$ cat src/rtl/hazard_stall_controller.sv
// rtl/hazard_stall_controller.sv - load-use, branch-flush and mult/div stall sequencing for the 5-stage core
// Advance/stall/flush decisions are combinational; state, wait count and stall counter are registered.
module hazard_stall_controller #(
  parameter int unsigned MULDIV_CYCLES = 4,
  parameter int unsigned CNT_W         = 16
) (
  input  logic             Clk,
  input  logic             Rst_n,
  input  logic             IDEX_MemRead,
  input  logic [4:0]       IDEX_RT,
  input  logic [4:0]       IFID_RS,
  input  logic [4:0]       IFID_RT,
  input  logic             IFID_UsesRT,
  input  logic             IFID_MulDiv,
  input  logic             BranchTaken,
  output logic             PCWrite,
  output logic             IFIDWrite,
  output logic             IFIDFlush,
  output logic             IDEXFlush,
  output logic             Busy,
  output logic [CNT_W-1:0] StallCycles
);

  typedef enum logic [1:0] {RUN, LOAD_STALL, MD_WAIT} state_t;

  localparam logic [7:0] MD_LOAD = 8'(MULDIV_CYCLES - 1);

  state_t           state_q, state_d;
  logic [7:0]       cnt_q, cnt_d;
  logic [CNT_W-1:0] stall_q, stall_d;
  logic             luse;

  assign luse = IDEX_MemRead && (IDEX_RT != 5'd0) &&
                ((IDEX_RT == IFID_RS) || (IFID_UsesRT && (IDEX_RT == IFID_RT)));

  always_comb begin
    PCWrite   = 1'b1;
    IFIDWrite = 1'b1;
    IFIDFlush = 1'b0;
    IDEXFlush = 1'b0;
    state_d   = state_q;
    cnt_d     = cnt_q;
    if (!Rst_n || BranchTaken) begin
      // squash both front-end registers; any pending stall dies with the ID instruction
      IFIDFlush = 1'b1;
      IDEXFlush = 1'b1;
      state_d   = RUN;
      cnt_d     = 8'd0;
    end else begin
      unique case (state_q)
        RUN, LOAD_STALL: begin
          if (state_q == RUN && luse) begin
            PCWrite   = 1'b0;
            IFIDWrite = 1'b0;
            IDEXFlush = 1'b1;
            state_d   = LOAD_STALL;
          end else if (IFID_MulDiv) begin
            PCWrite   = 1'b0;
            IFIDWrite = 1'b0;
            IDEXFlush = 1'b1;
            cnt_d     = MD_LOAD;
            state_d   = MD_WAIT;
          end else begin
            state_d   = RUN;
          end
        end
        MD_WAIT: begin
          if (cnt_q != 8'd0) begin
            PCWrite   = 1'b0;
            IFIDWrite = 1'b0;
            IDEXFlush = 1'b1;
            cnt_d     = cnt_q - 8'd1;
          end else begin
            state_d   = RUN;
          end
        end
        default: begin
          state_d = RUN;
          cnt_d   = 8'd0;
        end
      endcase
    end
  end

  always_comb begin
    stall_d = stall_q;
    if (!PCWrite && (stall_q != {CNT_W{1'b1}})) begin
      stall_d = stall_q + CNT_W'(1);
    end
  end

  always_ff @(posedge Clk) begin
    if (!Rst_n) begin
      state_q <= RUN;
      cnt_q   <= 8'd0;
      stall_q <= '0;
    end else begin
      state_q <= state_d;
      cnt_q   <= cnt_d;
      stall_q <= stall_d;
    end
  end

  assign Busy        = Rst_n && (state_q != RUN);
  assign StallCycles = stall_q;

endmodule
$ cat config.mk
export PLATFORM = ihp-sg13g2
export DESIGN_NAME = hazard_stall_controller
export DESIGN_NICKNAME = d
export VERILOG_FILES = /design/src/rtl/hazard_stall_controller.sv
export SDC_FILE = /design/constraint.sdc
export NUM_CORES = 1
export LEC_CHECK = 0
export ABC_AREA = 1
export ABC_CLOCK_PERIOD_IN_PS = 4100
export BUFFER_PORTS_ARGS = -buffer_cell sg13g2_buf_4
export CELL_PAD_IN_SITES_DETAIL_PLACEMENT = 0
export CELL_PAD_IN_SITES_GLOBAL_PLACEMENT = 1
export CORE_MARGIN = 22
export CORE_UTILIZATION = 45
export CTS_CLUSTER_DIAMETER = 60
export DETAILED_ROUTE_END_ITERATION = 12
export PLACE_DENSITY_LB_ADDON = 0.3
export RECOVER_POWER = 25
export SLEW_MARGIN = 20
export SYNTH_ARGS = -nofsm -noshare
export SYNTH_HDL_FRONTEND = slang
export SYNTH_SLANG_ARGS = --single-unit
$ cat constraint.sdc
create_clock -name Clk -period 4.1 [get_ports Clk]
set_input_delay 0.82 -clock Clk [delete_from_list [all_inputs] [get_ports Clk]]
set_output_delay 0.82 -clock Clk [all_outputs]
set_load 0.02 [all_outputs]
Yosys cells after proc, flatten, opt, wreduce, memory -nomap -nowiden
Cells that the tools add are included.
- flip-flop bits (word level): 26
- input bits: 21
- output and inout bits: 21
- word-level logic and storage cells: 51
- add/subtract/negate cells: 2
- equal/unequal tests: 9
- mux-type cells: 19
- bitwise gates (word level): 1
- reductions and logical operators: 17
- operators with widths (cell ; count):
    $mux W8 ; 3
    $add A16 B1 Y16 const B ; 1
    $ne A16 B16 Y1 const B ; 1
    $pmux W8 S2 ; 1
    $eq A5 B5 Y1 ; 2
    $mux W1 ; 9
    $ne A2 B2 Y1 const B ; 4
    $reduce_bool A8 Y1 ; 1
    $sub A8 B1 Y8 const B ; 1
    $logic_and A1 B1 Y1 ; 6
    $mux W2 ; 3
    $reduce_bool A5 Y1 ; 1
    $pmux W1 S2 ; 2
    $pmux W2 S2 ; 1
    $reduce_or A2 Y1 ; 2
    $reduce_and A3 Y1 ; 1
    $eq A2 B1 Y1 const B ; 1
    $eq A2 B2 Y1 const B ; 1
    $logic_not A1 Y1 ; 2
    $logic_not A2 Y1 ; 1
    $logic_or A1 B1 Y1 ; 2
    $reduce_bool A2 Y1 ; 1
    $not A1 Y1 ; 1

Longest topological paths before layout
Gate-level depths: netlist of the first run.
- word-level depth: 10
- mapped depth: 15
- mapped depth without buffers: 15

Least setup slack after synthesis of the first run
Ideal clock, no wire load.
- kind: input -> output
- start point: in IDEX_RT[0]
- end point: out PCWrite
- arrival: 1.904 ns
- data required time: 3.280 ns
- setup slack: 1.376 ns
- cell stages on the path: 11
- path buffers: 2
- path through: xor2_1 a221oi_1 nand3_1 nand2_1 nand2_1 nand2_1 nand2_1 nor2_2 buf_1 inv_1 buf_1
- longest elaborated chain between the ends: 8
- elaborated cells on any way between the ends: 11
- those cells by class: 2 x eq/ne; 3 x mux; 6 x reduce/logical
- RTL lines (item ; line ; source):
    start, declared ; 10 ; input logic [4:0] IDEX_RT,
    $eq A5 B5 Y1 ; 34 ; ((IDEX_RT == IFID_RS) || (IFID_UsesRT && (IDEX_RT == IFID_RT)));
    $logic_and A1 B1 Y1 ; 34 ;
    $logic_or A1 B1 Y1 ; 34 ;
    $logic_and A1 B1 Y1 * ; 33 ; assign luse = IDEX_MemRead && (IDEX_RT != 5'd0) &&
    $logic_and A1 B1 Y1 * ; 52 ; if (state_q == RUN && luse) begin
    $mux W1 * ; n/a ;
    $pmux W1 S2 * ; n/a ;
    $mux W1 * ; n/a ;
    end, declared ; 16 ; output logic PCWrite,
Every way passes the cells marked *; elsewhere a longest branch is shown, timed or not.

Worst setup path after layout of the first run
- start point: in IDEX_RT[4]
- end point: out PCWrite
- longest elaborated chain between the ends: 8
- elaborated cells on any way between the ends: 11
- those cells by class: 2 x eq/ne; 3 x mux; 6 x reduce/logical
- RTL lines (item ; line ; source):
    $eq A5 B5 Y1 ; 34 ;
    $logic_and A1 B1 Y1 ; 34 ;
    $logic_or A1 B1 Y1 ; 34 ;
    $logic_and A1 B1 Y1 * ; 33 ;
    $logic_and A1 B1 Y1 * ; 52 ;
    $mux W1 * ; 52 ;
    $pmux W1 S2 * ; 50 ; unique case (state_q)
    $mux W1 * ; 43 ; if (!Rst_n || BranchTaken) begin
Marked as above.

==> flow_metrics.env, run 1 <==
export IMPL_cp_end_kind="primary output"
export IMPL_antenna_found_initial=0
export IMPL_io_buffer_count=41
export IMPL_timing_final_crit_share=0.6351
export IMPL_floorplan_rows=21
export IMPL_first_global_vias=1527
export IMPL_clock_path_buffers=2
export IMPL_clk_pin_slew_ns=0.05
export IMPL_finalClockSkew_ns=0.005772
export IMPL_syn_cell_area_um2=2987
export IMPL_detailroute_wirelength_metal4_um=83
export IMPL_timing_final_max_slew_violations=0
export IMPL_period_needed_ns=2.604
export IMPL_mostFrequentLayoutCell="buf_4"
export IMPL_hold_path_depth=1
export IMPL_power_share_sequential=0.670
export IMPL_drt_total_wl_mm=5.415
export IMPL_diodes=0
export IMPL_power_per_cell_area_nw_per_um2=143.9
export IMPL_drt_iter0_drc=57
export IMPL_total_switching_power_w=0.0001037
export IMPL_fp_dieW_um=125.5
export IMPL_tritoncts="built"
export IMPL_synth_yosys_seq_area_share=0.4265
export IMPL_postLayoutCoreUtil=0.5802
export IMPL_metal3_wirelength_mm=2.426
export IMPL_most_common_layout_cells="35 x buf_4, 27 x nand2_1, 26 x dfrbpq_1, 26 x tiehi, 25 x inv_1"
export IMPL_worst_slew_pin_slew_ns=0.3318
export IMPL_drt_antenna_net_count=0
export IMPL_start_util=0.4638
export IMPL_preCtsSetupSlack_ns=1.492
export IMPL_routability_driven_placement_congestion_ratio=0.5434
export IMPL_element_type_at_the_critical_path_start="primary input"
export IMPL_cts_sinks=26
export IMPL_final_fill_count=398
export IMPL_globalRouteTotalUtil=0.05072
export IMPL_crit_required_ns=3.28
export IMPL_numPlacedInstances=275
export IMPL_route_vias_total=1446
export IMPL_finish_cell_count_without_fillers=282
export IMPL_clock_insertion_delay_at_the_later_pin_of_the_skew_report_ns=0.20
export IMPL_p_sw_frac=0.1929
export IMPL_htree_num_levels=2
export IMPL_slew_limit_headroom=0.8677
export IMPL_first_pass_grt_wire_length_mm=8.899
export IMPL_grt_start_max_net_pins=9
export IMPL_synth_warning_count=1
export IMPL_timing_max_cap_violations=0
export IMPL_final_hold_viol_count=0
export IMPL_drc_errors=0
export IMPL_synth_cell_type_count=24
export IMPL_min_path_type="flop to flop"
export IMPL_drv_fanout=0
export IMPL_reg2regPathDepth=12
export IMPL_tns_ns=0
export IMPL_timing_final_ws_setup_ns=1.496
export IMPL_setup_violations_final=0
export IMPL_final_nets=303
export IMPL_run_status="completed"
export IMPL_tapcell_inserted=0
export IMPL_cts_hold_repair_buffers=0
export IMPL_worstSetupPathType="primary input to primary output"
export IMPL_via_per_inst=5.128
export IMPL_area_delta_synth_final_pct=25.09
export IMPL_power_report_internal_total_w=0.0004339
export IMPL_core_um2=6439
export IMPL_numCtsBuffers=5
export IMPL_crit_fanout=7
export IMPL_power_leakage_nw=179.3
export IMPL_fmax_mhz=384.1
export IMPL_wl_metal2_mm=2.906
export IMPL_max_rail_drop_vdd_mv=1.400
export IMPL_route_detailed_wl_per_inst_um=19.20
export IMPL_chipHeight_um=125.5
export IMPL_synthCells=209
export IMPL_yosys_register_bits=26
export IMPL_rsz_0062_raised_after_global_routing="false"
export IMPL_clockRootBuffer="buf_4"
export IMPL_die_area_um2=15740
export IMPL_overflow=0
export IMPL_first_pass_iters=4
export IMPL_layout_drive_gt1_share=0.2234
export IMPL_cts_setup_buffers=0
export IMPL_io_pins=42
export IMPL_cp_arrival_ns=1.78
export IMPL_cts_repair_resize_count=0
export IMPL_share_comb_of_total_power=0.138
export IMPL_post_dp_hpwl_mm=4.429
export IMPL_power_share_clock=0.192
export IMPL_syn_area_per_cell_um2=14.29
## through the flow
step / instance area, µm² / hold slack (ns) / total power [W]
floorplan: 3168 / 0.2652 / 0.0004110
global placement: 3732 / 0.2759 / 0.0004410
detailed placement: 3732 / 0.2786 / 0.0004419
CTS: 3816 / 0.2931 / 0.0005454
global route: 3736 / 0.3101 / 0.0005622
finish: 3736 / 0.2894 / 0.0005378
## worst max-delay path, stage by stage
cell      delay (ns)
buf_4           0.07
inv_1           0.04
a221oi_1        0.15
nand3_1         0.09
nand2_1         0.05
nand2_1         0.10
nand2_1         0.05
nand2_1         0.08
nor2_2          0.15
inv_1           0.08
buf_4           0.10
## final timing paths
path         slack [ns]                          end                         from
min reg2reg        0.29        cnt_q[7]$_SDFFE_PP0P_        cnt_q[7]$_SDFFE_PP0P_
max reg2reg        1.70  StallCycles[9]$_SDFFE_PN0P_  StallCycles[0]$_SDFFE_PN0P_
min                0.29        cnt_q[7]$_SDFFE_PP0P_        cnt_q[7]$_SDFFE_PP0P_
max                1.50                      PCWrite                   IDEX_RT[4]
## synth_stat cells
cell | count | share of area
nand2_1 | 27 | 0.066
dfrbpq_1 | 26 | 0.43
inv_1 | 23 | 0.042
nor2_1 | 21 | 0.051
nand3_1 | 19 | 0.058
nor2_2 | 17 | 0.062
a21oi_1 | 14 | 0.043
xnor2_1 | 14 | 0.068
o21ai_1 | 9 | 0.027
nand2_2 | 6 | 0.022
nand2b_1 | 5 | 0.015
a221oi_1 | 4 | 0.019
nor3_1 | 4 | 0.012
xor2_1 | 4 | 0.019
nand4_1 | 3 | 0.011
nor3_2 | 3 | 0.016
buf_1 | 2 | 0.0049
buf_4 | 2 | 0.0097
a21o_1 | 1 | 0.0043
and3_1 | 1 | 0.0043
buf_8 | 1 | 0.0079
inv_2 | 1 | 0.0024
inv_8 | 1 | 0.0061
tiehi | 1 | 0.0024
## power groups by stage
stage	clock network, W	logic (W)	registers [W]
2_1_floorplan	0	0.0000437	0.000367
3_3_place_gp	0	0.0000758	0.000365
3_5_place_dp	0	0.0000766	0.000365
4_1_cts	0.000108	0.0000770	0.000360
5_1_grt	0.000119	0.0000833	0.000360
6_report	0.000103	0.0000741	0.000360
## layer usage
metal,track usage,vias to the layer above,share of wire
Metal5,0,-,0
Metal4,0.001206,0,0.015
Metal3,0.07952,20,0.45
Metal2,0.1282,610,0.54
Metal1,-,816,-
## flip-flops by register name (all words and copies together) (netlist names)
| register | cells |
|---|---|
| StallCycles | 16 |
| cnt_q | 8 |
| state_q | 2 |
## layout make-up
cell class	instances	area, µm²	area share
Sequential cell	26	1274	0.3409
Timing Repair Buffer	46	551.6	0.1476
Clock buffer	5	72.58	0.01943
Inverter	25	150.6	0.04031
Clock inverter	2	10.89	0.002914
Multi-Input combinational cell	152	1488	0.3983
Tie cell	26	188.7	0.05051
## logic make-up after synthesis
logic type,after synthesis,share of synthesized area
xor gates and xnor gates,18,0.08748
and+or+nand+nor,106,0.3171
buffers and inverters,30,0.07290
other,1,0.002430
AOI/OAI and AO/OA,28,0.09356
DFF,26,0.4265
No activity file was read; power rests on OpenSTA's default activity.
==> run 2: changes to the inputs <==
Settings changed: ABC_CLOCK_PERIOD_IN_PS 4100 to 2350, CORE_UTILIZATION 45 to 38.
Clock period 4.1 ns to 2.35 ns, I/O delays scaled along.
==> flow_metrics.env, run 2 (synthesized netlist as in run 1, its figures left out) <==
export IMPL_cts_sinks=26
export IMPL_worst_setup_path_startpoint="StallCycles[0]$_SDFFE_PN0P_"
export IMPL_globalRouteTotalUtil=0.04486
export IMPL_cts_hold_repair_buffers=0
export IMPL_power_per_cell_area_nw_per_um2=249.8
export IMPL_route_detailed_wl_per_inst_um=18.89
export IMPL_max_rail_drop_vdd_mv=1.753
export IMPL_drc_errors=0
export IMPL_element_type_at_the_critical_path_start="flop"
export IMPL_slowest_cp_cell="dfrbpq_1"
export IMPL_clk_pin_slew_ns=0.05
export IMPL_chipHeight_um=132.7
export IMPL_worstSetupPathType="flop to flop"
export IMPL_first_pass_iters=4
export IMPL_critical_path_max_stage_delay_ns=0.26
export IMPL_fmax_mhz=476.1
export IMPL_tritoncts="built"
export IMPL_worst_slew_pin_slew_ns=0.2285
export IMPL_start_util=0.3889
export IMPL_core_um2=7679
export IMPL_timing_max_cap_violations=0
export IMPL_numCtsBuffers=5
export IMPL_routability_driven_placement_congestion_ratio=0.5071
export IMPL_tns_ns=0
export IMPL_die_area_um2=17600
export IMPL_total_switching_power_w=0.0001797
export IMPL_clock_insertion_delay_at_the_later_pin_of_the_skew_report_ns=0.19
export IMPL_final_hold_viol_count=0
export IMPL_timing_final_crit_share=0.8937
export IMPL_worstHoldStart="cnt_q[7]$_SDFFE_PP0P_"
export IMPL_critical_path_top_delay_family="simple AND/OR/NAND/NOR gates"
export IMPL_finish_cell_count_without_fillers=284
export IMPL_clockRootBuffer="buf_4"
export IMPL_crit_fanout=6
export IMPL_cp_end_kind="flop"
export IMPL_min_path_type="flop to flop"
export IMPL_crit_required_ns=2.44
export IMPL_most_common_layout_cells="35 x buf_4, 27 x nand2_1, 26 x dfrbpq_1, 26 x tiehi, 25 x inv_1"
export IMPL_drt_antenna_net_count=0
export IMPL_slew_limit_headroom=0.9089
export IMPL_finalClockSkew_ns=0.005011
export IMPL_first_global_vias=1524
export IMPL_critical_path_buf_inv_count=2
export IMPL_cts_repair_resize_count=0
export IMPL_via_per_inst=4.923
export IMPL_crit_reg2reg_launch="StallCycles[0]$_SDFFE_PN0P_"
export IMPL_diodes=0
export IMPL_cts_setup_buffers=0
export IMPL_drv_fanout=0
export IMPL_share_comb_of_total_power=0.137
export IMPL_layout_drive_gt1_share=0.2218
export IMPL_drt_total_wl_mm=5.365
export IMPL_post_dp_hpwl_mm=4.445
export IMPL_power_leakage_nw=258.6
export IMPL_io_buffer_count=41
export IMPL_clock_path_buffers=2
export IMPL_fp_dieW_um=132.7
export IMPL_power_report_internal_total_w=0.0007568
export IMPL_period_needed_ns=2.100
export IMPL_timing_final_max_slew_violations=0
export IMPL_tapcell_inserted=0
export IMPL_htree_num_levels=2
export IMPL_route_vias_total=1398
export IMPL_antenna_found_initial=0
export IMPL_grt_start_max_net_pins=9
export IMPL_setup_violations_final=0
export IMPL_floorplan_rows=23
export IMPL_cp_common_cell="nor3_2"
export IMPL_power_share_clock=0.192
export IMPL_rsz_0062_raised_after_global_routing="false"
export IMPL_numPlacedInstances=276
export IMPL_final_fill_count=481
export IMPL_first_pass_grt_wire_length_mm=8.920
export IMPL_drt_iter0_drc=44
export IMPL_area_delta_synth_final_pct=25.58
export IMPL_overflow=0
export IMPL_largest_register_ff_count=16
export IMPL_p_sw_frac=0.1918
export IMPL_power_share_sequential=0.671
export IMPL_final_nets=305
export IMPL_cp_cell_sequence="nand2_2 -> nor3_2 -> nand4_1 -> nor3_2 -> nand4_1 -> nor3_2 -> nand3_1 -> nand2_2 -> inv_8 -> buf_1 -> nor2_2 -> nor2_2"
export IMPL_io_pins=42
export IMPL_run_status="completed"
export IMPL_cp_arrival_ns=2.19
export IMPL_mostFrequentLayoutCell="buf_4"
run 2: cell count changes in the layout (fill, tap and decap cells not counted), sizes merged:
cell	change
buf	+2
run 2: per-layer routing:
layer / GRT usage / vias to the layer above / routed length [µm]
Metal2: 0.1188 / 574 / 3107
Metal5: 0 / - / 0
Metal3: 0.06694 / 6 / 2243
Metal1: - / 818 / -
Metal4: 0 / 0 / 14
run 2: layout make-up:
cell class	count	area [µm²]	area share
multi-input combinational	152	1488	0.3967
sequential	26	1274	0.3396
timing repair buffer	48	566.1	0.1509
tie	26	188.7	0.05031
inverter	25	150.6	0.04015
clock buffer	5	72.58	0.01935
clock inverter	2	10.89	0.002903
run 2: per-stage QoR:
stage | cell area, µm² | hold WS, ns | power, W | utilization | setup slack (ns)
6_report | 3750 | 0.2888 | 0.0009368 | 0.4884 | 0.2498
5_1_grt | 3750 | 0.3145 | 0.0009793 | 0.4884 | 0.01326
4_1_cts | 3823 | 0.2912 | 0.0009512 | 0.4979 | 0.1896
3_5_place_dp | 3739 | 0.2759 | 0.0007709 | 0.4870 | 0.1959
3_3_place_gp | 3739 | 0.2754 | 0.0007696 | 0.4870 | 0.2956
2_1_floorplan | 3168 | 0.2652 | 0.0007170 | - | 0.3264
run 2: power by group through the flow:
stage	combinational, W	clock (W)	sequential (W)
6_report	0.000129	0.000180	0.000629
3_3_place_gp	0.000132	0	0.000638
5_1_grt	0.000144	0.000206	0.000629
2_1_floorplan	0.0000763	0	0.000641
4_1_cts	0.000133	0.000189	0.000629
3_5_place_dp	0.000133	0	0.000638
run 2: worst paths after layout:
path	to	cells after the start	slack, ns
max	StallCycles[4]$_SDFFE_PN0P_	12	0.25
min	cnt_q[7]$_SDFFE_PP0P_	1	0.29
max reg2reg	StallCycles[4]$_SDFFE_PN0P_	12	0.25
min reg2reg	cnt_q[7]$_SDFFE_PP0P_	1	0.29
==> run 3: changes to the inputs <==
Settings changed: CELL_PAD_IN_SITES_DETAIL_PLACEMENT 0 to unset, CELL_PAD_IN_SITES_GLOBAL_PLACEMENT 1 to unset, CORE_UTILIZATION 38 to 45.
==> flow_metrics.env, run 3 (synthesized netlist as in run 1, its figures left out) <==
export IMPL_core_um2=6439
export IMPL_clock_path_buffers=2
export IMPL_post_dp_hpwl_mm=4.429
export IMPL_cts_repair_resize_count=0
export IMPL_final_hold_viol_count=0
export IMPL_power_per_cell_area_nw_per_um2=249.6
export IMPL_cts_sinks=26
export IMPL_run_status="completed"
export IMPL_placed_area_um2=3739
export IMPL_start_util=0.4638
export IMPL_reg2regPathDepth=12
export IMPL_rsz_0062_raised_after_global_routing="false"
export IMPL_clock_insertion_delay_at_the_later_pin_of_the_skew_report_ns=0.19
export IMPL_final_fill_count=389
export IMPL_cts_hold_repair_buffers=0
export IMPL_largest_register_ff_count=16
export IMPL_min_path_type="flop to flop"
export IMPL_element_type_at_the_critical_path_start="flop"
export IMPL_floorplan_rows=21
export IMPL_fp_dieW_um=125.5
export IMPL_diodes=0
export IMPL_worstSetupPathType="flop to flop"
export IMPL_grt_start_max_net_pins=9
export IMPL_fmax_mhz=478.5
export IMPL_first_pass_iters=4
export IMPL_max_rail_drop_vdd_mv=2.908
export IMPL_hold_end="cnt_q[7]$_SDFFE_PP0P_"
export IMPL_via_per_inst=5.046
export IMPL_drv_fanout=0
export IMPL_worst_r2r_setup_slack_ns=0.26
export IMPL_worstHoldStart="cnt_q[7]$_SDFFE_PP0P_"
export IMPL_layout_cell_area_non_filler_um2=3743
export IMPL_first_global_vias=1493
export IMPL_drc_errors=0
export IMPL_final_nets=304
export IMPL_tns_ns=0
export IMPL_die_area_um2=15740
export IMPL_drt_iter0_drc=52
export IMPL_area_delta_synth_final_pct=25.33
export IMPL_io_pins=42
export IMPL_drt_total_wl_mm=5.273
export IMPL_slew_limit_headroom=0.9019
export IMPL_finalClockSkew_ns=0.003514
export IMPL_first_pass_grt_wire_length_mm=8.913
export IMPL_globalRouteTotalUtil=0.04922
export IMPL_power_leakage_nw=181.0
export IMPL_io_buffer_count=41
export IMPL_timing_final_crit_share=0.8894
export IMPL_routability_driven_placement_congestion_ratio=0.5401
export IMPL_clk_pin_slew_ns=0.05
export IMPL_crit_reg2reg_launch="StallCycles[1]$_SDFFE_PN0P_"
export IMPL_tapcell_inserted=0
export IMPL_mostFrequentLayoutCell="buf_4"
export IMPL_antenna_found_initial=0
export IMPL_chipHeight_um=125.5
export IMPL_overflow=0
export IMPL_period_needed_ns=2.090
export IMPL_layout_drive_gt1_share=0.2226
export IMPL_crit_fanout=8
export IMPL_route_detailed_wl_per_inst_um=18.63
export IMPL_htree_num_levels=2
export IMPL_numCtsBuffers=5
export IMPL_timing_max_cap_violations=0
export IMPL_cts_setup_buffers=0
export IMPL_cp_end_kind="flop"
export IMPL_most_common_layout_cells="35 x buf_4, 27 x nand2_1, 26 x dfrbpq_1, 26 x tiehi, 25 x inv_1"
export IMPL_setup_violations_final=0
export IMPL_hold_path_depth=1
export IMPL_tritoncts="built"
export IMPL_route_vias_total=1428
export IMPL_cp_arrival_ns=2.16
export IMPL_crit_required_ns=2.42
export IMPL_reg2reg_to="StallCycles[1]$_SDFFE_PN0P_"
export IMPL_worst_slew_pin_slew_ns=0.2460
export IMPL_timing_final_max_slew_violations=0
export IMPL_clockRootBuffer="buf_4"
export IMPL_drt_antenna_net_count=0
==> run 3: critical path: stages (launching register included) <==
cell      delay [ns]
dfrbpq_1        0.25
nand2_2         0.10
nor3_2          0.15
nand4_1         0.24
nor3_2          0.19
nand4_1         0.23
nor3_2          0.17
nand3_1         0.15
buf_1           0.16
buf_1           0.16
nand3_1         0.06
nand2_1         0.05
nor2_1          0.06
==> run 3: final cells by class <==
type,instances,area (µm²),share of cell area
Clock buffer,5,72.58,0.01939
Timing Repair Buffer,47,558.8,0.1493
Inverter,25,150.6,0.04023
Multi-Input combinational cell,152,1488,0.3975
Tie cell,26,188.7,0.05041
Sequential cell,26,1274,0.3403
Clock inverter,2,10.89,0.002908
==> run 3: worst max path at each step <==
stage	startpoint	end	slack, ns
global route	StallCycles[1]$_SDFFE_PN0P_	StallCycles[1]$_SDFFE_PN0P_	0.009
CTS	StallCycles[1]$_SDFFE_PN0P_	StallCycles[1]$_SDFFE_PN0P_	0.22
floorplan	IDEX_RT[0]	PCWrite	0.33
detailed placement	StallCycles[1]$_SDFFE_PN0P_	StallCycles[1]$_SDFFE_PN0P_	0.25
global placement	StallCycles[1]$_SDFFE_PN0P_	StallCycles[2]$_SDFFE_PN0P_	0.34
finish	StallCycles[1]$_SDFFE_PN0P_	StallCycles[1]$_SDFFE_PN0P_	0.26
==> run 3: power by group <==
part | switching [W] | internal (W)
clock | 0.0000944 | 0.0000813
combinational | 0.0000717 | 0.0000576
sequential | 0.0000109 | 0.000618
total | 0.000177 | 0.000757
==> run 3: metal layers <==
layer / GRT usage / routed length [µm]
Metal2: 0.1209 / 2834
Metal3: 0.08065 / 2400
Metal4: 0 / 38
Metal5: 0 / 0
==> run 3: stage by stage <==
stage          total power [W]    util  worst slack [ns]  std cells  hold WS, ns
2_1_floorplan        0.0007170       -            0.3264        234       0.2652
3_3_place_gp         0.0007682  0.5807            0.3351        276       0.2809
3_5_place_dp         0.0007709  0.5807            0.2496        276       0.2807
6_report             0.0009342  0.5813            0.2600        283       0.2900
4_1_cts              0.0009461  0.5937            0.2166        283       0.2941
5_1_grt              0.0009718  0.5813          0.009355        283       0.3085
